File: config.mk
export PLATFORM = asap7
export DESIGN_NAME = uart_program_loader
export DESIGN_NICKNAME = d
export VERILOG_FILES = /design/src/rtl/uart_loader_pkg.sv /design/src/rtl/uart_rx_core.sv /design/src/rtl/uart_program_loader.sv
export SDC_FILE = /design/constraint.sdc
export NUM_CORES = 1
export LEC_CHECK = 0
export ABC_AREA = 1
export BUFFER_PORTS_ARGS = -buffer_cell BUFx4_ASAP7_75t_R
export CORE_MARGIN = 1.5
export CORE_UTILIZATION = 67
export CORNER = TC
export DETAILED_ROUTE_END_ITERATION = 10
export GPL_TIMING_DRIVEN = 0
export PLACE_DENSITY = 0.88
export SYNTH_ARGS = -nofsm -noshare
export SYNTH_HDL_FRONTEND = slang
export SYNTH_HIERARCHICAL = 1
export SYNTH_MINIMUM_KEEP_SIZE = 0
export SYNTH_SLANG_ARGS = --single-unit
File: constraint.sdc
# times in ps, capacitances in fF
create_clock -name sys_clk -period 690 [get_ports sys_clk]
set_clock_uncertainty 20 [all_clocks]
set_input_delay 0 -clock sys_clk [delete_from_list [all_inputs] [get_ports sys_clk]]
set_output_delay 0 -clock sys_clk [all_outputs]
set_load 2 [all_outputs]
File: src/rtl/uart_loader_pkg.sv
// Shared constants for the UART program loader: loader FSM encoding, default frame marker
// and small datapath helpers.
package uart_loader_pkg;

    localparam int STATE_W = 4;

    localparam logic [3:0] ST_IDLE      = 4'd0;
    localparam logic [3:0] ST_LEN_LO    = 4'd1;
    localparam logic [3:0] ST_LEN_HI    = 4'd2;
    localparam logic [3:0] ST_WAIT_DATA = 4'd3;
    localparam logic [3:0] ST_WR_SETUP  = 4'd4;
    localparam logic [3:0] ST_WR_PULSE  = 4'd5;
    localparam logic [3:0] ST_WR_HOLD   = 4'd6;
    localparam logic [3:0] ST_CHECK     = 4'd7;
    localparam logic [3:0] ST_DONE      = 4'd8;
    localparam logic [3:0] ST_ERR       = 4'd9;

    localparam logic [7:0] SYNC_BYTE_DEFAULT = 8'hA5;

    // Running image checksum: plain 8-bit sum, a good frame makes sum + CHK wrap to zero.
    function automatic logic [7:0] sum8(input logic [7:0] a, input logic [7:0] b);
        return a + b;
    endfunction

    function automatic logic is_busy_state(input logic [3:0] st);
        return !((st == ST_IDLE) || (st == ST_DONE) || (st == ST_ERR));
    endfunction

endpackage

File: src/rtl/uart_rx_core.sv
// 8N1 UART receiver with input synchronizer, mid-bit sampling and a one-byte holding
// register; rx_valid stays high until the consumer acknowledges the held byte.
module uart_rx_core #(
    parameter int CLKS_PER_BIT = 868
) (
    input  logic       clk,
    input  logic       rst,
    input  logic       rx,
    input  logic       rx_ack,
    output logic [7:0] rx_data,
    output logic       rx_valid,
    output logic       frame_err,
    output logic       overrun
);
    localparam int CNT_W = $clog2(CLKS_PER_BIT) + 1;
    localparam logic [CNT_W-1:0] FULL_BIT = CNT_W'(CLKS_PER_BIT - 1);
    localparam logic [CNT_W-1:0] HALF_BIT = CNT_W'(CLKS_PER_BIT / 2 - 1);

    localparam logic [1:0] RX_IDLE  = 2'd0;
    localparam logic [1:0] RX_START = 2'd1;
    localparam logic [1:0] RX_DATA  = 2'd2;
    localparam logic [1:0] RX_STOP  = 2'd3;

    logic             rx_meta_r;
    logic             rx_sync_r;
    logic [1:0]       rx_state_r;
    logic [CNT_W-1:0] bit_cnt_r;
    logic [2:0]       bit_idx_r;
    logic [7:0]       shift_r;
    logic [7:0]       hold_data_r;
    logic             hold_full_r;
    logic             frame_err_r;
    logic             overrun_r;
    logic             stop_tick_s;
    logic             byte_done_s;
    logic             frame_bad_s;

    // Two-flop synchronizer, reset to the idle (high) line level
    always_ff @(posedge clk) begin
        if (rst) begin
            rx_meta_r <= 1'b1;
            rx_sync_r <= 1'b1;
        end else begin
            rx_meta_r <= rx;
            rx_sync_r <= rx_meta_r;
        end
    end

    // Stop-bit sample outcome
    always_comb begin
        stop_tick_s = (rx_state_r == RX_STOP) && (bit_cnt_r == FULL_BIT);
        byte_done_s = stop_tick_s && rx_sync_r;
        frame_bad_s = stop_tick_s && !rx_sync_r;
    end

    // Bit timing: start re-check at half-bit, then one sample per bit period at mid-bit
    always_ff @(posedge clk) begin
        if (rst) begin
            rx_state_r <= RX_IDLE;
            bit_cnt_r  <= {CNT_W{1'b0}};
            bit_idx_r  <= 3'd0;
            shift_r    <= 8'h00;
        end else begin
            case (rx_state_r)
                RX_IDLE: begin
                    bit_cnt_r <= {CNT_W{1'b0}};
                    if (!rx_sync_r) begin
                        rx_state_r <= RX_START;
                    end
                end
                RX_START: begin
                    if (bit_cnt_r == HALF_BIT) begin
                        bit_cnt_r  <= {CNT_W{1'b0}};
                        bit_idx_r  <= 3'd0;
                        // A high line here was only a glitch
                        rx_state_r <= rx_sync_r ? RX_IDLE : RX_DATA;
                    end else begin
                        bit_cnt_r <= bit_cnt_r + CNT_W'(1);
                    end
                end
                RX_DATA: begin
                    if (bit_cnt_r == FULL_BIT) begin
                        bit_cnt_r <= {CNT_W{1'b0}};
                        shift_r   <= {rx_sync_r, shift_r[7:1]};
                        bit_idx_r <= bit_idx_r + 3'd1;
                        if (bit_idx_r == 3'd7) begin
                            rx_state_r <= RX_STOP;
                        end
                    end else begin
                        bit_cnt_r <= bit_cnt_r + CNT_W'(1);
                    end
                end
                RX_STOP: begin
                    if (bit_cnt_r == FULL_BIT) begin
                        bit_cnt_r  <= {CNT_W{1'b0}};
                        rx_state_r <= RX_IDLE;
                    end else begin
                        bit_cnt_r <= bit_cnt_r + CNT_W'(1);
                    end
                end
                default: rx_state_r <= RX_IDLE;
            endcase
        end
    end

    // Holding register and one-cycle error strobes
    always_ff @(posedge clk) begin
        if (rst) begin
            hold_full_r <= 1'b0;
            hold_data_r <= 8'h00;
            frame_err_r <= 1'b0;
            overrun_r   <= 1'b0;
        end else begin
            frame_err_r <= frame_bad_s;
            overrun_r   <= byte_done_s && hold_full_r && !rx_ack;
            if (byte_done_s) begin
                hold_full_r <= 1'b1;
                hold_data_r <= shift_r;
            end else if (rx_ack) begin
                hold_full_r <= 1'b0;
            end
        end
    end

    assign rx_data   = hold_data_r;
    assign rx_valid  = hold_full_r;
    assign frame_err = frame_err_r;
    assign overrun   = overrun_r;

endmodule

File: src/rtl/uart_program_loader.sv
// UART boot loader: parses SYNC/LEN/payload/CHK frames, halts the core, writes the payload
// into instruction memory and releases the core with a one-cycle reset on a good checksum.
module uart_program_loader
    import uart_loader_pkg::*;
#(
    parameter int         CLK_FREQ     = 100_000_000,
    parameter int         BAUD         = 115_200,
    parameter int         IMEM_BYTES   = 1024,
    parameter logic [7:0] SYNC_BYTE    = SYNC_BYTE_DEFAULT,
    parameter int         TIMEOUT_BITS = 20
) (
    input  logic                          sys_clk,
    input  logic                          sys_rst,
    input  logic                          uart_rx,
    output logic                          hlt,
    output logic                          pgm_mode,
    output logic [$clog2(IMEM_BYTES)-1:0] pgm_addr,
    output logic [7:0]                    pgm_data,
    output logic                          inst_mem_we,
    output logic                          cpu_rst,
    output logic                          busy,
    output logic                          load_done,
    output logic                          load_err
);
    localparam int CLKS_PER_BIT = CLK_FREQ / BAUD;
    localparam int ADDR_W       = $clog2(IMEM_BYTES);
    localparam int REM_W        = ADDR_W + 1;

    logic [7:0]              rx_data_s;
    logic                    rx_valid_s;
    logic                    frame_err_s;
    logic                    overrun_s;
    logic                    rx_ack_s;
    logic [STATE_W-1:0]      state_r;
    logic [STATE_W-1:0]      state_nxt_s;
    logic [7:0]              len_lo_r;
    logic [15:0]             len_s;
    logic [REM_W-1:0]        remaining_r;
    logic [7:0]              sum_r;
    logic [TIMEOUT_BITS-1:0] tmo_cnt_r;
    logic                    timeout_s;
    logic                    err_s;
    logic                    sync_hit_s;
    logic                    hlt_r;
    logic [ADDR_W-1:0]       pgm_addr_r;
    logic [7:0]              pgm_data_r;
    logic                    we_r;
    logic                    cpu_rst_r;
    logic                    busy_r;
    logic                    load_done_r;
    logic                    load_err_r;

    uart_rx_core #(
        .CLKS_PER_BIT(CLKS_PER_BIT)
    ) u_rx (
        .clk      (sys_clk),
        .rst      (sys_rst),
        .rx       (uart_rx),
        .rx_ack   (rx_ack_s),
        .rx_data  (rx_data_s),
        .rx_valid (rx_valid_s),
        .frame_err(frame_err_s),
        .overrun  (overrun_s)
    );

    // Frame decode, error detection and byte acknowledge; bytes wait in the rx core during writes
    always_comb begin
        len_s      = {rx_data_s, len_lo_r};
        sync_hit_s = rx_valid_s && (rx_data_s == SYNC_BYTE);
        timeout_s  = (tmo_cnt_r == {TIMEOUT_BITS{1'b1}});
        err_s      = is_busy_state(state_r) && (frame_err_s || overrun_s || timeout_s);
        if ((state_r == ST_WR_SETUP) || (state_r == ST_WR_PULSE) ||
            (state_r == ST_WR_HOLD) || (state_r == ST_DONE)) begin
            rx_ack_s = 1'b0;
        end else begin
            rx_ack_s = rx_valid_s;
        end
    end

    // Loader next-state logic
    always_comb begin
        state_nxt_s = state_r;
        if (err_s) begin
            state_nxt_s = ST_ERR;
        end else begin
            case (state_r)
                ST_IDLE, ST_ERR: begin
                    if (sync_hit_s) state_nxt_s = ST_LEN_LO;
                    else            state_nxt_s = state_r;
                end
                ST_LEN_LO: begin
                    if (rx_valid_s) state_nxt_s = ST_LEN_HI;
                    else            state_nxt_s = state_r;
                end
                ST_LEN_HI: begin
                    if (!rx_valid_s)                     state_nxt_s = state_r;
                    else if (len_s > 16'(IMEM_BYTES))    state_nxt_s = ST_ERR;
                    else if (len_s == 16'h0000)          state_nxt_s = ST_CHECK;
                    else                                 state_nxt_s = ST_WAIT_DATA;
                end
                ST_WAIT_DATA: begin
                    if (rx_valid_s) state_nxt_s = ST_WR_SETUP;
                    else            state_nxt_s = state_r;
                end
                ST_WR_SETUP: state_nxt_s = ST_WR_PULSE;
                ST_WR_PULSE: state_nxt_s = ST_WR_HOLD;
                ST_WR_HOLD: begin
                    if (remaining_r == REM_W'(1)) state_nxt_s = ST_CHECK;
                    else                          state_nxt_s = ST_WAIT_DATA;
                end
                ST_CHECK: begin
                    if (!rx_valid_s)                               state_nxt_s = state_r;
                    else if (sum8(sum_r, rx_data_s) == 8'h00)      state_nxt_s = ST_DONE;
                    else                                           state_nxt_s = ST_ERR;
                end
                ST_DONE: state_nxt_s = ST_IDLE;
                default: state_nxt_s = ST_IDLE;
            endcase
        end
    end

    // State, registered outputs and datapath; outputs are derived from the next state
    always_ff @(posedge sys_clk) begin
        if (sys_rst) begin
            state_r     <= ST_IDLE;
            len_lo_r    <= 8'h00;
            remaining_r <= {REM_W{1'b0}};
            sum_r       <= 8'h00;
            tmo_cnt_r   <= {TIMEOUT_BITS{1'b0}};
            hlt_r       <= 1'b0;
            pgm_addr_r  <= {ADDR_W{1'b0}};
            pgm_data_r  <= 8'h00;
            we_r        <= 1'b0;
            cpu_rst_r   <= 1'b0;
            busy_r      <= 1'b0;
            load_done_r <= 1'b0;
            load_err_r  <= 1'b0;
        end else begin
            state_r   <= state_nxt_s;
            busy_r    <= is_busy_state(state_nxt_s);
            we_r      <= (state_nxt_s == ST_WR_PULSE);
            cpu_rst_r <= (state_nxt_s == ST_DONE);
            if (rx_valid_s || !is_busy_state(state_r)) begin
                tmo_cnt_r <= {TIMEOUT_BITS{1'b0}};
            end else begin
                tmo_cnt_r <= tmo_cnt_r + TIMEOUT_BITS'(1);
            end

            if ((state_nxt_s == ST_LEN_LO) && (state_r != ST_LEN_LO)) begin
                hlt_r       <= 1'b1;
                load_done_r <= 1'b0;
                load_err_r  <= 1'b0;
                pgm_addr_r  <= {ADDR_W{1'b0}};
                sum_r       <= 8'h00;
            end else if (state_nxt_s == ST_DONE) begin
                hlt_r       <= 1'b0;
                load_done_r <= 1'b1;
            end else if ((state_nxt_s == ST_ERR) && (state_r != ST_ERR)) begin
                load_err_r  <= 1'b1;
            end

            if ((state_r == ST_LEN_LO) && rx_valid_s) begin
                len_lo_r <= rx_data_s;
            end
            if ((state_r == ST_LEN_HI) && rx_valid_s) begin
                remaining_r <= len_s[REM_W-1:0];
            end
            if ((state_r == ST_WAIT_DATA) && (state_nxt_s == ST_WR_SETUP)) begin
                pgm_data_r <= rx_data_s;
                sum_r      <= sum8(sum_r, rx_data_s);
            end
            // Address wraps naturally past the last IMEM byte; the wrapped value is never used
            if (state_r == ST_WR_HOLD) begin
                pgm_addr_r  <= pgm_addr_r + ADDR_W'(1);
                remaining_r <= remaining_r - REM_W'(1);
            end
        end
    end

    assign hlt         = hlt_r;
    assign pgm_mode    = hlt_r;
    assign pgm_addr    = pgm_addr_r;
    assign pgm_data    = pgm_data_r;
    assign inst_mem_we = we_r;
    assign cpu_rst     = cpu_rst_r;
    assign busy        = busy_r;
    assign load_done   = load_done_r;
    assign load_err    = load_err_r;

endmodule

==> metrics, run 1 <==
outcome=complete, no violations; length of routed M4 wiring=108 um; startpoint of the tightest hold check path=uart_rx; number of resized instances in the post-cts repair step=0; Fill cells=683; synthesized netlist cell count=782; number of cells in the design after placement=slightly below 900; vias after detailed routing=6235; TritonCTS Sinks=112; Worst path max stage delay=between 70 and 80 ps; top post-synthesis cells by count=INVx1_ASAP7_75t_R, DFFHQNx1_ASAP7_75t_R, NAND2x1_ASAP7_75t_R, NOR2x1_ASAP7_75t_R, AOI21x1_ASAP7_75t_R; antenna-violating nets left=0; crit path time final=465 ps; post-synthesis sequential element count=around 110; clock latency on the worst-skew pair=about 70 ps; cell type with the highest aggregate area in the netlist=DFFHQNx1_ASAP7_75t_R; estimated wirelength of the detail-placed design=1180 um; final-report hold violation count=0; M2 wire length=612 um; Worst R2R End=sum_r[5]$_SDFFE_PP0P_; Min-Delay Path Depth=6; CP cell instances=INVx1 -> BUFx3 -> NAND2x1 -> FAx1 -> NOR2x1 -> NAND2x1 -> AOI21x1 -> NAND2x1 -> NOR2x1 -> AOI21x1 -> NOR3x2 -> AOI21x1 -> NAND2x1 -> AOI21x1; vias in the first global route=5834; diode insertion count for antenna repair=0; Clock Path Buffers=2; Worst Reg2Reg Path Length in Cells=14; share of post-route cells with drive strength above 1=23.0%; Max Fanout on Critical Path=8; number of buffers added for setup after CTS=0; sum of negative setup slack=0 ps; number of cell rows=43; average detailed-routed wire length per instance=around 1.7 um; synth warn=33; 1st-iter DRT viols=94; Horiz. Die Dim=14.8 um; TritonCTS clock tree=built; top flip-flop cell by instance count after synthesis=DFFHQNx1_ASAP7_75t_R; final count of pins violating max slew=0; Area contributors post-synth=DFFHQNx1_ASAP7_75t_R, NAND2x1_ASAP7_75t_R, AOI21x1_ASAP7_75t_R, NOR2x1_ASAP7_75t_R, INVx1_ASAP7_75t_R; all-layer global routing usage=under 10%; count of pins on the block boundary=28; Setup Viol. Count Final=0; CTS buffer count=9; Syn Nets=a little under 800; sequential cell area fraction in the yosys report=34.8%; Vias per Instance=6.77; Startpoint Class=register; Tightest Hold Check Type=input pin to register; Slew headroom=approximately 71%; total global routing overflow=0; dominant cell by count in the synthesized netlist=INVx1_ASAP7_75t_R; weighted congestion at the end of routability-driven global placement=between 0.5 and 0.6; M3 layer wire length in the routed design=781 um; worst-case register-to-register setup slack=225 ps; post-synthesis to final-layout area growth=8.06%; core outline area=137 um2; wirelength, routed=1520 um; upper clock frequency limit=2150 MHz; Worst Setup End Kind=register; register clock-pin slew on the reported worst setup and hold paths=around 33 ps; hold endpoint=u_rx/rx_meta_r$_SDFF_PP1_; type of the setup path with the least slack=register to register; wire length of the first global-routing pass=2580 um; power density relative to cell area=roughly 3300 mW/mm2; actual transition at the worst max-transition pin=93.3 ps; leakage power=0.100 uW; number of nets in the final layout=834; worst vdd ir=1.93 mV; required arrival time at the worst endpoint=a little over 700 ps; max-capacitance violation count=0; slowest stage cell on the critical path=FAx1_ASAP7_75t_R; post-synthesis area per instance=0.120 um2; final std cells w/o fill=921; pin count of the biggest net entering global routing=19; CTS hold repair buffers=11; height of the die=about 15 um; initial core utilization=roughly two thirds; final design instance area without fill=101 um2; setup repair after global routing missed its margin=no; PortBufs=26; data arrival time of the worst path=500 ps; count of distinct cell types in the synthesized netlist=43; remaining routing DRC violations=0; share of synthesized flip-flops with an asynchronous set or reset=0%; clock root buffer=BUFx4_ASAP7_75t_R; top-area cell type share of the netlist area=between 30% and 40%; number of H-tree levels=3; number of optimization iterations in the first detailed-route pass=3; Post-DP Area=between 90 and 100 um2; post-synth design cell area=93.9 um2; R2R Path Start=u_rx/rx_data[0]$_SDFFE_PP0P_; overall die area=220 um2; ratio of final minimum period to clock period=67.4%
flip-flops by register name, indices dropped and copies added (netlist names), 2 cells and up:
signal and cells:
pgm_data 8, remaining_r 11, u_rx/rx_data 8, state_r 4, tmo_cnt_r 20, sum_r 8
pgm_addr 10, u_rx/shift_r 8, u_rx/bit_idx_r 3, u_rx/bit_cnt_r 11, len_lo_r 8, u_rx/rx_state_r 2
worst max-delay path by stage:
stage	start	end	slack [ps]	cells past startpoint
6_report	u_rx/rx_data[0]$_SDFFE_PP0P_	sum_r[5]$_SDFFE_PP0P_	225	14
5_1_grt	u_rx/rx_data[0]$_SDFFE_PP0P_	sum_r[3]$_SDFFE_PP0P_	200	14
4_1_cts	u_rx/rx_data[0]$_SDFFE_PP0P_	sum_r[5]$_SDFFE_PP0P_	220	14
3_5_place_dp	u_rx/rx_data[0]$_SDFFE_PP0P_	sum_r[5]$_SDFFE_PP0P_	226	14
3_3_place_gp	u_rx/rx_data[0]$_SDFFE_PP0P_	sum_r[3]$_SDFFE_PP0P_	234	14
2_1_floorplan	sum_r[0]$_SDFFE_PP0P_	sum_r[0]$_SDFFE_PP0P_	271	13
cell usage in the layout, fill, tap and decap left out, types with 28 or more instances in the layout:
cell type,count
INVx1_ASAP7_75t_R,129
DFFHQNx1_ASAP7_75t_R,112
NAND2x1_ASAP7_75t_R,98
NOR2x1_ASAP7_75t_R,84
AOI21x1_ASAP7_75t_R,66
AO21x1_ASAP7_75t_R,38
AND3x1_ASAP7_75t_R,36
BUFx4_ASAP7_75t_R,35
AND2x2_ASAP7_75t_R,33
BUFx2_ASAP7_75t_R,29
OA21x2_ASAP7_75t_R,28
critical path, delay by kind of cell, from the launching register on:
kind,cells,cell delay (ps)
AOI/OAI and AO/OA,4,109
and+or+nand+nor,7,149
adders and majority gates,1,72
buffers and inverters,2,36
DFF,1,59
cells by family after synthesis:
kind of cell / count (synthesis) / share of synthesized area [%]
simple gates: 308 / 31.3
compound gates: 177 / 20.8
buf+inv: 164 / 9.46
flops: 112 / 34.8
xor+xnor: 20 / 3.42
fa+ha+maj: 1 / 0.217
metal layers:
metal / track usage [%] / part of all wire (%)
M7: 0 / 0
M6: 0 / 0
M4: 1.69 / 7.1
M3: 17.8 / 51
M5: 2.07 / 1.4
M2: 19.7 / 40
metrics by stage:
stage	util [%]	total power, uW	setup slack (ps)	hold WS (ps)
2_1_floorplan	-	238	271	-9.88
4_1_cts	73.9	334	220	1.45
6_report	73.9	334	225	3.12
3_5_place_dp	72.1	242	226	14.2
3_3_place_gp	72.1	241	234	14.1
5_1_grt	73.9	343	200	0.297
final cells by class:
type / instances / area, um2 / share of cell area, %
inverters: 137 / 6.15 / 6.06
well taps: 86 / 2.51 / 2.47
clock inverters: 5 / 0.496 / 0.489
plain buffers: 27 / 2.73 / 2.69
repair buffers: 37 / 3.46 / 3.41
clock buffers: 11 / 1.11 / 1.09
flip-flops and latches: 112 / 32.7 / 32.2
multi-input cells: 506 / 52.4 / 51.6
power breakdown:
group	leakage [uW]	total (uW)	switching, uW	internal, uW
Combinational	0.0738	37.9	25.2	12.6
Sequential	0.0245	197	2.65	194
Clock	0.00189	98.9	66.8	32.2
Total	0.100	334	94.6	239
No activity file was read; power rests on OpenSTA's default activity.
==> run 2: changes to the inputs <==
--- a/config.mk
+++ b/config.mk
@@ -8,11 +8,11 @@
 export ABC_AREA = 1
 export BUFFER_PORTS_ARGS = -buffer_cell BUFx4_ASAP7_75t_R
 export CORE_MARGIN = 1.5
-export CORE_UTILIZATION = 67
+export CORE_UTILIZATION = 62
 export CORNER = TC
 export DETAILED_ROUTE_END_ITERATION = 10
 export GPL_TIMING_DRIVEN = 0
-export PLACE_DENSITY = 0.88
+export PLACE_DENSITY = 0.82
 export SYNTH_ARGS = -nofsm -noshare
 export SYNTH_HDL_FRONTEND = slang
 export SYNTH_HIERARCHICAL = 1
==> constraint.sdc (replaced) <==
# times in ps, capacitances in fF
create_clock -name sys_clk -period 480 [get_ports sys_clk]
set_clock_uncertainty 20 [all_clocks]
set_input_delay 0 -clock sys_clk [delete_from_list [all_inputs] [get_ports sys_clk]]
set_output_delay 0 -clock sys_clk [all_outputs]
set_load 2 [all_outputs]
==> run 2 against run 1 <==
Compared with the run above:
- largest cell class unchanged
- sequential cell count stayed put
- non-clock buffer count is 1 higher
- combinational power is 42% higher
- highest routed layer unchanged
- global-route usage is 0.15 points lower
- critical path type unchanged
==> metrics, run 2 (synthesis results as in run 1) <==
outcome=complete, no violations; Setup Viol. Count Final=0; Slew headroom=a little under three quarters; data arrival time of the worst path=498 ps; height of the die=15.3 um; leading cell type in the layout, fill and taps excluded=INVx1_ASAP7_75t_R; average detailed-routed wire length per instance=1.67 um; Worst Reg2Reg Path Length in Cells=15; final total power=525 uW; core outline area=149 um2; commonest non-fill, non-tap cells in the layout=INVx1_ASAP7_75t_R, DFFHQNx1_ASAP7_75t_R, NAND2x1_ASAP7_75t_R; TritonCTS clock tree=built; register clock-pin slew on the reported worst setup and hold paths=33 ps; initial core utilization=63.0%; Worst path max stage delay=around 70 ps; actual transition at the worst max-transition pin=91.7 ps; final-report hold violation count=0; Startpoint Class=register; Min-Delay Path Depth=6; pin count of the biggest net entering global routing=19; overall die area=234 um2; Vias per Instance=6.71; Largest register FFs=20; slowest stage cell on the critical path=FAx1_ASAP7_75t_R; required arrival time at the worst endpoint=523 ps; worst vdd ir=2.30 mV; wire length of the first global-routing pass=2610 um; hold endpoint=u_rx/rx_meta_r$_SDFF_PP1_; Tightest Hold Check Type=input pin to register; startpoint of the tightest hold check path=uart_rx; 1st-iter DRT viols=79; final count of pins violating max slew=0; clock root buffer=BUFx4_ASAP7_75t_R; Post-DP Area=99.2 um2; total global routing overflow=0; number of nets in the final layout=835; sum of negative setup slack=0 ps; type of the setup path with the least slack=register to register; diode insertion count for antenna repair=0; most frequent cell on the critical path=NAND2x1_ASAP7_75t_R; all-layer global routing usage=8.40%; top flop regs=tmo_cnt_r x20, remaining_r x11, u_rx/bit_cnt_r x11; setup repair after global routing missed its margin=no; wirelength, routed=1540 um; antenna-violating nets left=0; Most flops, register=tmo_cnt_r; share of post-route cells with drive strength above 1=23.1%; CP cell instances=INVx1 -> BUFx3 -> NAND2x1 -> FAx1 -> NOR2x1 -> NAND2x1 -> AOI21x1 -> NAND2x1 -> NOR2x1 -> AOI21x1 -> NOR3x2 -> AND2x4 -> BUFx12f -> NAND2x1 -> AOI21x1; number of cell rows=45; upper clock frequency limit=2190 MHz; Clock Path Buffers=2; R2R Path Start=u_rx/rx_data[0]$_SDFFE_PP0P_; crit path time final=between 400 and 500 ps; Max Fanout on Critical Path=10; worst path bufs/invs=3; Worst Setup End Kind=register; count of pins on the block boundary=28; clock latency on the worst-skew pair=70 ps; TritonCTS Sinks=112; weighted congestion at the end of routability-driven global placement=between 0.5 and 0.6; post-synthesis to final-layout area growth=9.46%; remaining routing DRC violations=0; CTS buffer count=9; Worst R2R End=sum_r[5]$_SDFFE_PP0P_; worst-case register-to-register setup slack=24 ps; final design instance area without fill=around 100 um2; crit-path leading delay family=simple AND/OR/NAND/NOR gates; PortBufs=26; number of optimization iterations in the first detailed-route pass=4; Horiz. Die Dim=15.3 um; worst setup path startpoint=u_rx/rx_data[0]$_SDFFE_PP0P_; ratio of final minimum period to clock period=94.9%; max-capacitance violation count=0; number of H-tree levels=3; leakage power=between 0.1 and 0.15 uW; vias after detailed routing=between 6000 and 7000; estimated wirelength of the detail-placed design=1200 um; power density relative to cell area=about 5100 mW/mm2; vias in the first global route=~6000
-- run 2: cell count changes in the layout (fill, tap and decap cells not counted), sizes merged --
cell	before	now
BUF	75	79
INV	142	138
CKINVDC	0	1
-- run 2: routing by layer --
metal | wire [um] | track usage (%)
M2 | 626 | 18.9
M4 | 99 | 1.65
M3 | 786 | 17.7
M7 | 0 | 0
M5 | 29 | 2.37
M6 | 0 | 0
-- run 2: what timing repair did --
action	4_1_cts	5_1_grt
endpoints found under the setup margin	0	8
hold buffers	11	0
endpoints found under the hold margin	79	0
setup buffers	0	1
gates resized for setup	0	0
-- run 2: layout make-up --
type / count / area (um2)
timing repair buffer: 38 / 3.60
buffer: 27 / 2.73
sequential: 112 / 32.7
inverter: 137 / 6.15
clock inverter: 2 / 0.467
clock buffer: 14 / 2.19
multi-input combinational: 506 / 52.4
fill: 769 / 46.2
tap: 90 / 2.62
-- run 2: report_power, final --
| group | leakage (uW) | switching, uW | internal, uW | total [uW] |
|---|---|---|---|---|
| registers | 0.0245 | 3.79 | 279 | 283 |
| logic | 0.0742 | 35.7 | 18.1 | 53.9 |
| clock network | 0.00335 | 94.7 | 93.3 | 188 |
| total | 0.102 | 134 | 391 | 525 |
-- run 2: metrics by stage --
step	utilization [%]	setup WS, ps	cells	hold WS (ps)
after floorplan	-	60.5	782	-9.88
after CTS	68.9	10.0	925	1.72
after global routing	69.0	4.22	926	2.46
after global placement	66.6	22.8	898	14.1
final	69.0	24.4	926	5.11
after detailed placement	66.6	15.8	898	14.6
-- run 2: worst max path at each step --
| stage | endpoint | slack, ps | cells after the start |
|---|---|---|---|
| floorplan | sum_r[0]$_SDFFE_PP0P_ | 61 | 13 |
| global placement | sum_r[2]$_SDFFE_PP0P_ | 23 | 14 |
| detailed placement | sum_r[0]$_SDFFE_PP0P_ | 16 | 14 |
| CTS | sum_r[0]$_SDFFE_PP0P_ | 10 | 14 |
| global route | sum_r[6]$_SDFFE_PP0P_ | 4 | 15 |
| finish | sum_r[5]$_SDFFE_PP0P_ | 24 | 15 |
-- run 2: tightest hold or removal path, delay by kind of cell --
kind          cells  cell delay, ps
buf+inv           5              92
simple gates      1              21
==> run 3: changes to the inputs <==
--- a/config.mk
+++ b/config.mk
@@ -13,6 +13,8 @@
 export DETAILED_ROUTE_END_ITERATION = 10
 export GPL_TIMING_DRIVEN = 0
 export PLACE_DENSITY = 0.82
+export SETUP_SLACK_MARGIN = 40.0
+export SLEW_MARGIN = 40
 export SYNTH_ARGS = -nofsm -noshare
 export SYNTH_HDL_FRONTEND = slang
 export SYNTH_HIERARCHICAL = 1
==> run 3 against run 2 <==
Compared with the run above:
- first-iteration DRC count up 7.6%
- global-route usage about the same
- largest cell class unchanged
- clock power barely moved
- critical path type unchanged
==> metrics, run 3 (synthesis results as in run 1) <==
estimated wirelength of the detail-placed design=1200 um; Worst Reg2Reg Path Length in Cells=15; clock root buffer=BUFx4_ASAP7_75t_R; vias after detailed routing=roughly 6300; leakage power=0.106 uW; wirelength, routed=1570 um; ratio of final minimum period to clock period=88.9%; cell depth of the worst setup path=15; top flop regs=tmo_cnt_r x20, remaining_r x11, u_rx/bit_cnt_r x11; final-report hold violation count=0; wire length of the first global-routing pass=2620 um; Final WS setup=roughly 53 ps; overall die area=about 230 um2; number of nets in the final layout=around 850; Register Area=32.7 um2; type of the setup path with the least slack=register to register; actual transition at the worst max-transition pin=90.9 ps; Min-Delay Path Depth=6; PortBufs=26; core outline area=149 um2; diode insertion count for antenna repair=0; setup repair after global routing missed its margin=yes; all-layer global routing usage=about 8.4%; Tightest Hold Check Type=input pin to register; worst vdd ir=between 2 and 2.5 mV; Worst Setup End Kind=register; Worst path max stage delay=between 50 and 60 ps; TritonCTS Sinks=between 100 and 150; clock latency on the worst-skew pair=70 ps; leading cell type in the layout, fill and taps excluded=INVx1_ASAP7_75t_R; vias in the first global route=5983; Max Fanout on Critical Path=8; worst path bufs/invs=3; required arrival time at the worst endpoint=514 ps; remaining routing DRC violations=0; Largest register FFs=20; Slew headroom=71.6%; number of cell rows=45; startpoint of the tightest hold check path=uart_rx; Horiz. Die Dim=15.3 um; CP cell instances=INVx1 -> BUFx6f -> NAND2x2 -> FAx1 -> NOR2x1 -> NAND2x1 -> AOI21x1 -> NAND2x1 -> NOR2x1 -> AOI21x1 -> NOR3x2 -> AOI21x1 -> BUFx6f -> NAND2x1 -> AOI21x1; CTS buffer count=9; post-synthesis to final-layout area growth=11.1%; antenna-violating nets left=0; register clock-pin slew on the reported worst setup and hold paths=33 ps; sum of negative setup slack=0 ps; Post-DP Area=a little under 100 um2; max-capacitance violation count=0; hold endpoint=u_rx/rx_meta_r$_SDFF_PP1_; slowest stage cell on the critical path=DFFHQNx1_ASAP7_75t_R; Most flops, register=tmo_cnt_r; weighted congestion at the end of routability-driven global placement=0.565; pin count of the biggest net entering global routing=19; Vias per Instance=6.68; final design instance area without fill=between 100 and 150 um2; outcome=complete, no violations; pre-CTS worst setup slack=15.8 ps; number of optimization iterations in the first detailed-route pass=4; share of post-route cells with drive strength above 1=about a quarter; most frequent cell on the critical path=AOI21x1_ASAP7_75t_R; crit-path leading delay family=simple AND/OR/NAND/NOR gates; upper clock frequency limit=2340 MHz; Startpoint Class=register; Worst R2R End=sum_r[0]$_SDFFE_PP0P_; data arrival time of the worst path=460 ps; number of H-tree levels=3; R2R Path Start=u_rx/rx_data[0]$_SDFFE_PP0P_; Fill cells=759; height of the die=15.3 um; initial core utilization=63.0%; worst-case register-to-register setup slack=53 ps; Clock Path Buffers=2; commonest non-fill, non-tap cells in the layout=INVx1_ASAP7_75t_R, DFFHQNx1_ASAP7_75t_R, NAND2x1_ASAP7_75t_R; Multi-input gate area=52.7 um2; final count of pins violating max slew=0; TritonCTS clock tree=built; average detailed-routed wire length per instance=about 1.7 um; crit path time final=427 ps; total global routing overflow=0; count of pins on the block boundary=28; Setup Viol. Count Final=0; power density relative to cell area=5040 mW/mm2; 1st-iter DRT viols=85
run 3: cell types whose count changed in the layout (fill, tap and decap cells not counted):
cell                 delta
INVx1_ASAP7_75t_R       -1
NAND2x1_ASAP7_75t_R     -3
NAND2x2_ASAP7_75t_R     +4
BUFx6f_ASAP7_75t_R      +3
BUFx3_ASAP7_75t_R       +8
INVx4_ASAP7_75t_R       +1
run 3: routing by layer:
layer | GRT usage [%] | wire (um) | part of all wire, % | up-vias
M1 | - | - | - | 2601
M2 | 18.9 | 637 | 40 | 3388
M3 | 17.7 | 804 | 51 | 238
M4 | 1.72 | 106 | 6.7 | 37
M5 | 2.40 | 25 | 1.6 | 0
M6 | 0 | 0 | 0 | 0
M7 | 0 | 0 | 0 | -
run 3: worst max path at each step:
stage / start / endpoint / slack [ps]
final: u_rx/rx_data[0]$_SDFFE_PP0P_ / sum_r[0]$_SDFFE_PP0P_ / 53
after detailed placement: u_rx/rx_data[0]$_SDFFE_PP0P_ / sum_r[0]$_SDFFE_PP0P_ / 16
after global placement: u_rx/rx_data[0]$_SDFFE_PP0P_ / sum_r[2]$_SDFFE_PP0P_ / 23
after global routing: u_rx/rx_data[0]$_SDFFE_PP0P_ / sum_r[4]$_SDFFE_PP0P_ / 35
after floorplan: sum_r[0]$_SDFFE_PP0P_ / sum_r[0]$_SDFFE_PP0P_ / 61
after CTS: u_rx/rx_data[0]$_SDFFE_PP0P_ / hlt$_SDFFE_PP0P_ / 42
run 3: layout make-up:
cell class	count	area share, %
multi-input cells	507	50.5
flip-flops and latches	112	31.3
inverters	137	5.94
repair buffers	49	4.49
plain buffers	27	2.67
well taps	90	2.52
clock buffers	14	2.10
clock inverters	2	0.447
run 3: metrics by stage:
step                util (%)  cells  total power, uW  hold slack, ps
floorplan                  -    782              343           -9.88
global placement        66.6    898              347            14.1
detailed placement      66.6    898              348            14.6
CTS                     69.3    930              528            1.72
global route            70.0    938              538            2.89
finish                  70.0    938              526            5.39
run 3: tightest hold or removal path: cells and delay by family:
family	cells	cell delay, ps
simple gates	1	21
buf+inv	5	92
run 3: what timing repair did:
action	4_1_cts	5_1_grt
pin swaps	5	7
setup buffers	5	7
resized for setup	0	9
endpoints found under the hold margin	79	0
gates cloned	0	1
hold buffers	11	0
setup endpoints to repair	16	17
run 3: report_power, final:
group | internal, uW | switching (uW) | total [uW] | leakage [uW]
Sequential | 279 | 3.80 | 283 | 0.0245
Combinational | 18.1 | 35.7 | 54.0 | 0.0777
Clock | 93.3 | 95.0 | 188 | 0.00335
Total | 391 | 135 | 526 | 0.106
